==> config.mk <==
export PLATFORM = ihp-sg13g2
export DESIGN_NAME = vend_change_engine
export DESIGN_NICKNAME = d
export VERILOG_FILES = /design/src/rtl/vend_change_engine.sv
export SDC_FILE = /design/constraint.sdc
export NUM_CORES = 1
export LEC_CHECK = 0
export CORE_MARGIN = 20
export CORE_UTILIZATION = 36
export DETAILED_ROUTE_END_ITERATION = 8
export DONT_BUFFER_PORTS = 1
export MAX_ROUTING_LAYER = Metal4
export PLACE_DENSITY_LB_ADDON = 0.15
export SYNTH_ARGS = -nofsm -noshare
export SYNTH_HDL_FRONTEND = slang
export SYNTH_SLANG_ARGS = --single-unit
==> constraint.sdc <==
create_clock -name clk -period 0.9 [get_ports clk]
set_input_delay 0.045 -clock clk [delete_from_list [all_inputs] [get_ports clk]]
set_output_delay 0.045 -clock clk [all_outputs]
set_load 0.02 [all_outputs]
==> src/rtl/vend_change_engine.sv <==
// -----------------------------------------------------------------------------
// vend_change_engine
//
// Credit / vend / change controller for the vending datapath. Accumulates
// quarter and dollar credit up to MAX_CREDIT, vends one of NUM_ITEMS items
// against the packed PRICE_LIST, then returns change through a ready/ack coin
// dispenser handshake, largest coin first. All money is counted in quarters.
//
// Optional feature macro: VEND_COIN_RETURN_EN
//   defined   -> a coin_return pulse in CREDIT refunds the full credit
//   undefined -> coin_return is ignored; credit only leaves through a vend
//
// Ports
//   clk          in   rising-edge clock
//   reset        in   asynchronous reset, active-low
//   quarter_in   in   one-cycle pulse, quarter inserted
//   dollar_in    in   one-cycle pulse, dollar inserted
//   selection    in   level; 0 = none, k selects item k-1
//   coin_return  in   cancel pulse (only with VEND_COIN_RETURN_EN)
//   coin_ack     in   dispenser took the presented coin
//   credit       out  current credit in quarters
//   coin_reject  out  one-cycle pulse, inserted coin bounced
//   vend         out  one-cycle pulse releasing an item
//   vend_item    out  0-based item index, valid while vend = 1
//   quarter_out  out  quarter presented to the dispenser
//   dollar_out   out  dollar presented to the dispenser
//   busy         out  high in VEND and CHANGE
// -----------------------------------------------------------------------------
module vend_change_engine #(
  parameter int                            CREDIT_W   = 5,
  parameter int                            MAX_CREDIT = 8,
  parameter int                            NUM_ITEMS  = 2,
  parameter logic [NUM_ITEMS*CREDIT_W-1:0] PRICE_LIST = {5'd6, 5'd4},
  parameter int                            SEL_W      = 2
) (
  input  logic                clk,
  input  logic                reset,
  input  logic                quarter_in,
  input  logic                dollar_in,
  input  logic [SEL_W-1:0]    selection,
  input  logic                coin_return,
  input  logic                coin_ack,
  output logic [CREDIT_W-1:0] credit,
  output logic                coin_reject,
  output logic                vend,
  output logic [SEL_W-1:0]    vend_item,
  output logic                quarter_out,
  output logic                dollar_out,
  output logic                busy
);

  typedef enum logic [1:0] {
    S_IDLE   = 2'd0,
    S_CREDIT = 2'd1,
    S_VEND   = 2'd2,
    S_CHANGE = 2'd3
  } state_e;

  // Acceptance arithmetic is one bit wider than the credit register so that
  // credit + coin can never wrap before it is compared with the limit.
  localparam logic [CREDIT_W:0]   QUARTER_W = (CREDIT_W+1)'(1);
  localparam logic [CREDIT_W:0]   DOLLAR_W  = (CREDIT_W+1)'(4);
  localparam logic [CREDIT_W:0]   MAX_W     = (CREDIT_W+1)'(MAX_CREDIT);
  localparam logic [CREDIT_W-1:0] QUARTER_C = CREDIT_W'(1);
  localparam logic [CREDIT_W-1:0] DOLLAR_C  = CREDIT_W'(4);
  localparam logic [SEL_W-1:0]    MAX_SEL   = SEL_W'(NUM_ITEMS);
  localparam logic [SEL_W-1:0]    SEL_ONE   = SEL_W'(1);

  state_e              state_q,  state_d;
  logic [CREDIT_W-1:0] credit_q, credit_d;
  logic [SEL_W-1:0]    item_q,   item_d;
  logic                reject_q, reject_d;

  // Price of a 0-based item index; out-of-range indices price at zero but are
  // never reached because selection is range-checked before latching.
  function automatic logic [CREDIT_W-1:0] item_price(input logic [SEL_W-1:0] idx);
    item_price = '0;
    for (int k = 0; k < NUM_ITEMS; k++) begin
      if (idx == SEL_W'(k)) item_price = PRICE_LIST[k*CREDIT_W +: CREDIT_W];
    end
  endfunction

  logic                sel_valid;
  logic [SEL_W-1:0]    sel_idx;
  logic [CREDIT_W-1:0] sel_price;
  logic [CREDIT_W:0]   sum;
  logic                accepted;
  logic                coin_pulse;

`ifndef VEND_COIN_RETURN_EN
  // Port kept for a uniform interface; intentionally unused in this build.
  logic unused_coin_return;
  assign unused_coin_return = coin_return;
`endif

  assign coin_pulse = quarter_in | dollar_in;
  assign sel_valid  = (selection != '0) && (selection <= MAX_SEL);
  assign sel_idx    = selection - SEL_ONE;
  assign sel_price  = item_price(sel_idx);

  // NOTE: every variable gets a default before the case so no path leaves it
  // unassigned; a missing default here would infer a latch.
  always_comb begin
    state_d  = state_q;
    credit_d = credit_q;
    item_d   = item_q;
    reject_d = 1'b0;
    sum      = {1'b0, credit_q};
    accepted = 1'b0;

    unique case (state_q)
      S_IDLE, S_CREDIT: begin
        if (coin_pulse) begin
          // Dollar is evaluated first; a simultaneous quarter always bounces.
          if (dollar_in) begin
            if (sum + DOLLAR_W <= MAX_W) begin
              sum      = sum + DOLLAR_W;
              accepted = 1'b1;
            end else begin
              reject_d = 1'b1;
            end
          end
          if (quarter_in) begin
            if (!dollar_in && (sum + QUARTER_W <= MAX_W)) begin
              sum      = sum + QUARTER_W;
              accepted = 1'b1;
            end else begin
              reject_d = 1'b1;
            end
          end
          credit_d = sum[CREDIT_W-1:0];
          if (accepted) state_d = S_CREDIT;
        end else if (state_q == S_CREDIT) begin
`ifdef VEND_COIN_RETURN_EN
          if (coin_return) begin
            state_d = S_CHANGE;
          end else
`endif
          if (sel_valid && (credit_q >= sel_price)) begin
            state_d = S_VEND;
            item_d  = sel_idx;
          end
        end
      end

      S_VEND: begin
        reject_d = coin_pulse;
        credit_d = credit_q - item_price(item_q);
        state_d  = (credit_d != '0) ? S_CHANGE : S_IDLE;
      end

      S_CHANGE: begin
        reject_d = coin_pulse;
        if (coin_ack) begin
          credit_d = credit_q - ((credit_q >= DOLLAR_C) ? DOLLAR_C : QUARTER_C);
          if (credit_d == '0) state_d = S_IDLE;
        end
      end

      default: state_d = S_IDLE;
    endcase
  end

  // NOTE: state registers use non-blocking assignments so every flop samples
  // the pre-edge values regardless of statement order.
  always_ff @(posedge clk or negedge reset) begin
    if (!reset) begin
      state_q  <= S_IDLE;
      credit_q <= '0;
      item_q   <= '0;
      reject_q <= 1'b0;
    end else begin
      state_q  <= state_d;
      credit_q <= credit_d;
      item_q   <= item_d;
      reject_q <= reject_d;
    end
  end

  // Outputs decode registered state only; no input reaches an output
  // combinationally.
  assign credit      = credit_q;
  assign coin_reject = reject_q;
  assign vend        = (state_q == S_VEND);
  assign vend_item   = (state_q == S_VEND) ? item_q : '0;
  assign dollar_out  = (state_q == S_CHANGE) && (credit_q >= DOLLAR_C);
  assign quarter_out = (state_q == S_CHANGE) && (credit_q <  DOLLAR_C);
  assign busy        = (state_q == S_VEND) || (state_q == S_CHANGE);

endmodule

# After elaboration in Yosys (flattened, before gate mapping)

Index checks and enable logic that the tools add are counted.

Add/subtract/negate cells: 5
Magnitude comparators: 6
Equality and inequality tests: 11
Mux-type cells: 36
Bitwise logic cells: 2
Reduce and logical (&&, ||, !) cells: 18

Operators with widths:

| operator                                                           | number |
|---|---|
| 2-to-1 mux 5 bit                                                   | 6 |
| 2-to-1 mux 6 bit                                                   | 4 |
| 2-to-1 mux 2 bit                                                   | 8 |
| one-hot mux 5 bit (3 select lines)                                 | 1 |
| <= comparator 6 x 4 -> 1 bit (second input constant)               | 2 |
| 2-to-1 mux 3 bit                                                   | 4 |
| 2-to-1 mux 1 bit                                                   | 11 |
| != test 3 bit (second input constant)                              | 3 |
| adder 5 x 3 -> 6 bit (second input constant)                       | 1 |
| adder 6 x 1 -> 6 bit (second input constant)                       | 1 |
| equality test 2 x 1 -> 1 bit (second input constant)               | 3 |
| zero test 2 bit                                                    | 3 |
| != test 2 bit (second input constant)                              | 3 |
| one-hot mux 2 bit (3 select lines)                                 | 1 |
| greater-or-equal comparator 5 x 3 -> 1 bit (second input constant) | 1 |
| greater-or-equal comparator 5 bit                                  | 1 |
| logical AND 1 bit                                                  | 5 |
| zero test 5 bit                                                    | 1 |
| less-than comparator 5 x 3 -> 1 bit (second input constant)        | 1 |
| AND reduction 5 bit                                                | 1 |
| nonzero test 5 bit                                                 | 1 |
| subtractor 5 x 3 -> 5 bit                                          | 1 |
| subtractor 5 bit                                                   | 1 |
| equality test 2 bit (second input constant)                        | 2 |
| other kinds (11)                                                   | 12 |

Flip-flop bits (word level): 10
Bits of input ports: 8
Output and inout bits: 12
Word-level logic and storage cells: 82

# Logic depth before layout (Yosys ltp)

Word-level depth: 16
Depth in mapped cells: 6
Mapped depth without buffers: 5

# Worst setup path before layout

Ideal clock, no wire load.

Kind: reg-to-reg
Start: register credit_q[3] (netlist: credit[3])
End: register credit_q[0] (netlist: credit[0])
Setup time: 0.128 ns
Arrival: 0.996 ns
Data required time: 0.772 ns
Setup slack: -0.225 ns
Stages on the path, launching flop included: 6
Buffers on the path: 1
Period minus slack after synthesis: 1.125 ns
Cell sequence: dfrbpq_1 or2_1 buf_4 nor3_1 a22oi_1 xnor2_1

Longest elaborated chain between the ends: 13
Elaborated cells on any way between the ends: 17
Those cells by class: 3 x add/sub; 3 x order compare; 10 x mux; 1 x reduce/logical

Ends and longest elaborated chain:

| what                                   | line     | text |
|---|---|---|
| start: declaration                     | 70       | `logic [CREDIT_W-1:0] credit_q, credit_d;` |
| start signal: assignment               | 174      | `credit_q <= credit_d;` |
| adder 5 x 3 -> 6 bit                   | 116, 117 |  |
| <= comparator 6 x 4 -> 1 bit           | 116      | `if (sum + DOLLAR_W <= MAX_W) begin` |
| 2-to-1 mux 6 bit                       | 116      |  |
| 2-to-1 mux 6 bit                       | 115      | `if (dollar_in) begin` |
| 2-to-1 mux 6 bit                       | 113      | `if (coin_pulse) begin` |
| 2-to-1 mux 6 bit                       | 111      | `unique case (state_q)` |
| adder 6 x 1 -> 6 bit                   | 125      | `sum = sum + QUARTER_W;` |
| <= comparator 6 x 4 -> 1 bit           | 124      | `if (!dollar_in && (sum + QUARTER_W <= MAX_W)) begin` |
| logical AND 1 bit                      | 124      |  |
| 2-to-1 mux 5 bit                       | 124      |  |
| 2-to-1 mux 5 bit                       | 123      | `if (quarter_in) begin` |
| 2-to-1 mux 5 bit                       | 113      |  |
| one-hot mux 5 bit (3 select lines) (*) | 111      |  |

Every way passes the cells marked *; elsewhere a longest branch is shown, timed or not. The select of a mux whose other input is x is not followed.
A chain may end at the register's enable or synchronous reset.

# Worst setup path in the final report

Start: register credit_q[1] (netlist: credit[1])
End: register state_q[1]

Longest elaborated chain between the ends: 15
Elaborated cells on any way between the ends: 29
Those cells by class: 4 x add/sub; 4 x order compare; 3 x eq/ne; 13 x mux; 5 x reduce/logical

Ends and longest elaborated chain:

| what                          | line     | text |
|---|---|---|
| adder 5 x 3 -> 6 bit          | 116, 117 |  |
| <= comparator 6 x 4 -> 1 bit  | 116      |  |
| 2-to-1 mux 6 bit              | 116      |  |
| 2-to-1 mux 6 bit              | 115      |  |
| 2-to-1 mux 6 bit              | 113      |  |
| 2-to-1 mux 6 bit              | 111      |  |
| adder 6 x 1 -> 6 bit          | --       |  |
| <= comparator 6 x 4 -> 1 bit  | 124      |  |
| logical AND 1 bit             | 124      |  |
| 2-to-1 mux 1 bit              | 124      |  |
| 2-to-1 mux 1 bit              | 123      |  |
| 2-to-1 mux 1 bit              | 113      |  |
| 2-to-1 mux 1 bit              | 111      |  |
| != test 3 bit (no line)       | --       |  |
| AND reduction 5 bit (no line) | --       |  |
| end signal: assignment        | 173      | `state_q <= state_d;` |
| end: declaration              | 69       | `state_e state_q, state_d;` |

Several ways; a longest one is shown, not always the timed one. The select of a mux whose other input is x is not followed.

==> flow_metrics.env <==
export IMPL_outcome="complete, but fails checks"
export IMPL_violations="negative setup slack"
export IMPL_tap_cells=0
export IMPL_fillers=232
export IMPL_top_level_ports=20
export IMPL_syn_to_final_growth_pct=36.4
export IMPL_num_vias=956
export IMPL_die_area_mm2=0.0109
export IMPL_route_metal4_wl_um=95
export IMPL_routed_wl_metal3_mm=1.60
export IMPL_ys_flop_type="dfrbpq_1"
export IMPL_ant_nets=0
export IMPL_fp_dieW_um=104
export IMPL_maxSlewHeadroom=0.901
export IMPL_numCtsBuffers=3
export IMPL_synth_area_leaders="dfrbpq_1, nor2_1, o21ai_1"
export IMPL_place_ws_ns=-0.0764
export IMPL_post_place_cells=143
export IMPL_nNetsFinal=170
export IMPL_reg2reg_from="credit[1]"
export IMPL_synth_area_mm2=0.00148
export IMPL_critical_path_slowest_cell="dfrbpq_2"
export IMPL_io_buffers=0
export IMPL_hold_path_startpoint="dollar_in"
export IMPL_diodes=0
export IMPL_min_period_ns=0.969
export IMPL_cts_buffer_depth=2
export IMPL_start_util=0.384
export IMPL_synthMostInstantiatedCell="nor2_1"
export IMPL_hold_viol=0
export IMPL_grt_pass1_vias=976
export IMPL_drt_iter0_markers=100
export IMPL_crit_type="reg -> reg"
export IMPL_slowest_delay_ns=0.22
export IMPL_fmax_mhz=1030
export IMPL_grt_overflow=0
export IMPL_yosysSeqAreaShare=0.330
export IMPL_tns_ns=-0.399
export IMPL_hpwl_mm=2.68
export IMPL_hold_class="in -> reg"
export IMPL_worstPathArrival_ns=1.02
export IMPL_period_share=1.08
export IMPL_cts_sinks=10
export IMPL_finalSetupViolations=10
export IMPL_drive_gt1_frac=0.280
export IMPL_clk_pin_slew_ns=0.07
export IMPL_rsz0062_at_grt="yes"
export IMPL_post_synth_cell_area_avg_um2=13.3
export IMPL_path_delay_family="flip-flops"
export IMPL_grt_first_pass_wirelength_mm=5.83
export IMPL_worstHoldEndpoint="coin_reject"
export IMPL_clock_latency_ns=0.17
export IMPL_yosysWarnings=1
export IMPL_coreArea_mm2=0.00386
export IMPL_grt_max_degree=11
export IMPL_antenna_found_initial=0
export IMPL_timing_final_ws_setup_ns=-0.0688
export IMPL_crit_buf_inv=1
export IMPL_finalInstanceArea_mm2=0.00202
export IMPL_routedLengthmetal2_mm=1.95
export IMPL_timing_hold_ws_ns=0.00821
export IMPL_power_mw=0.810
export IMPL_synth_nets=120
export IMPL_cp_max_fo=5
export IMPL_final_util=0.524
export IMPL_routed_wl_mm=3.65
export IMPL_die_h_um=104
export IMPL_p_leak_nw=127
export IMPL_avgViaCountPerCell=5.94
export IMPL_dr_pass1_iters=4
export IMPL_powerDensity_mw_per_mm2=400
export IMPL_final_cells=161
export IMPL_slew_viol_final=0
export IMPL_cts_tree="done"
export IMPL_reg2regPathDepth=6
export IMPL_drc=0
export IMPL_clockRootBuffer="buf_2"
export IMPL_required_ns=0.95
export IMPL_cap_violations=0
export IMPL_ir_drop_mv=6.39
export IMPL_drv_fanout=0
export IMPL_fin_skew_ns=0.000791
export IMPL_synth_top_area_frac=0.330
export IMPL_max_slew_worst_pin_slew_ns=0.248
export IMPL_wire_per_inst_um=22.7
export IMPL_path_cells="buf_8, nand2b_1, a21oi_2, xnor2_1, a21oi_2, nand2b_1"
export IMPL_h_tree_depth=1
export IMPL_r2r_end="state_q[1]"
export IMPL_rows=16
export IMPL_cp_start_kind="register"
export IMPL_whs_path_depth=2
export IMPL_gp_congestion=0.635
export IMPL_synth_distinct_cells=28
export IMPL_grt_use_total=0.0675
export IMPL_netlist_instances=112
export IMPL_end_kind="register"
export IMPL_ys_top_cells_by_count="nor2_1, o21ai_1, dfrbpq_1, nor3_1, a21oi_1"
export IMPL_synth_largest_area_cell="dfrbpq_1"
export IMPL_post_dp_cell_area_mm2=0.00173
export IMPL_rrSetupSlack_ns=-0.07
export IMPL_synth_seq_cells=10
[registers in the layout, summed over array words and instances, names as in the netlist]
name	flops
state_q	2
credit	5
coin_reject	1
item_q	2
[how the worst max path moves through the flow]
stage | start | endpoint | cells past startpoint
after detailed placement | credit[2] | credit[3] | 6
final | credit[1] | state_q[1] | 6
after global placement | credit[2] | credit[3] | 6
after global routing | credit[1] | credit[4] | 6
after floorplan | credit[3] | credit[0] | 5
after CTS | credit[1] | credit[3] | 6
[timing repair]
action | in CTS | in global routing
setup buffers | 9 | 1
endpoints found under the hold margin | 12 | 0
endpoints found under the setup margin | 12 | 14
hold buffers | 3 | 0
resized for setup | 17 | 7
pin swaps | 10 | 7
[where the power goes]
| part | switching (mW) | internal (mW) |
|---|---|---|
| Combinational | 0.0189 | 0.0170 |
| Sequential | 0.00426 | 0.586 |
| Clock | 0.105 | 0.0790 |
[worst reg2reg max path, stage delays in order (launching register included)]
cell,delay (ns)
dfrbpq_2,0.22
buf_8,0.09
nand2b_1,0.11
a21oi_2,0.13
xnor2_1,0.13
a21oi_2,0.08
nand2b_1,0.10
[placed cells by master, fill, tap and decap left out]
cell           instances
a21o_1                 2
a21oi_1                4
a21oi_2                3
a221oi_1               1
a22oi_1                4
and2_1                 2
and2_2                 2
and3_1                 1
buf_1                 30
buf_2                 15
buf_4                  1
buf_8                  5
dfrbpq_1               4
dfrbpq_2               6
dlygate4sd3_1          3
inv_1                  5
inv_2                  1
mux2_1                 1
nand2_1                4
nand2_2                2
nand2b_1               4
nand3_1                3
nand3b_1               1
nand4_1                2
nor2_1                14
nor2_2                 3
nor2b_1                6
nor3_1                 4
nor3_2                 4
nor4_2                 2
o21ai_1               12
or2_1                  2
or2_2                  1
or3_1                  1
xnor2_1                5
xor2_1                 1
[cell type report]
cell class | instances | area (um2) | area share
flip-flops and latches | 10 | 501 | 0.247
repair buffers | 50 | 501 | 0.247
clock buffers | 4 | 34.5 | 0.0170
inverters | 6 | 34.5 | 0.0170
multi-input cells | 91 | 954 | 0.471
[routing by layer]
| layer | vias up | part of all wire | GRT usage |
|---|---|---|---|
| Metal5 | - | 0 | - |
| Metal1 | 494 | - | - |
| Metal4 | 0 | 0.026 | 0 |
| Metal2 | 443 | 0.53 | 0.123 |
| Metal3 | 19 | 0.44 | 0.0760 |
[logic make-up (layout without fill, tap and decap cells)]
| group | after synthesis | in the layout | synth area share |
|---|---|---|---|
| compound gates | 26 | 26 | 0.172 |
| mux | 1 | 1 | 0.0122 |
| buf+inv | 11 | 60 | 0.0758 |
| simple gates | 58 | 58 | 0.351 |
| flops | 10 | 10 | 0.330 |
| xor+xnor | 6 | 6 | 0.0587 |
No activity file was read; power rests on OpenSTA's default activity.
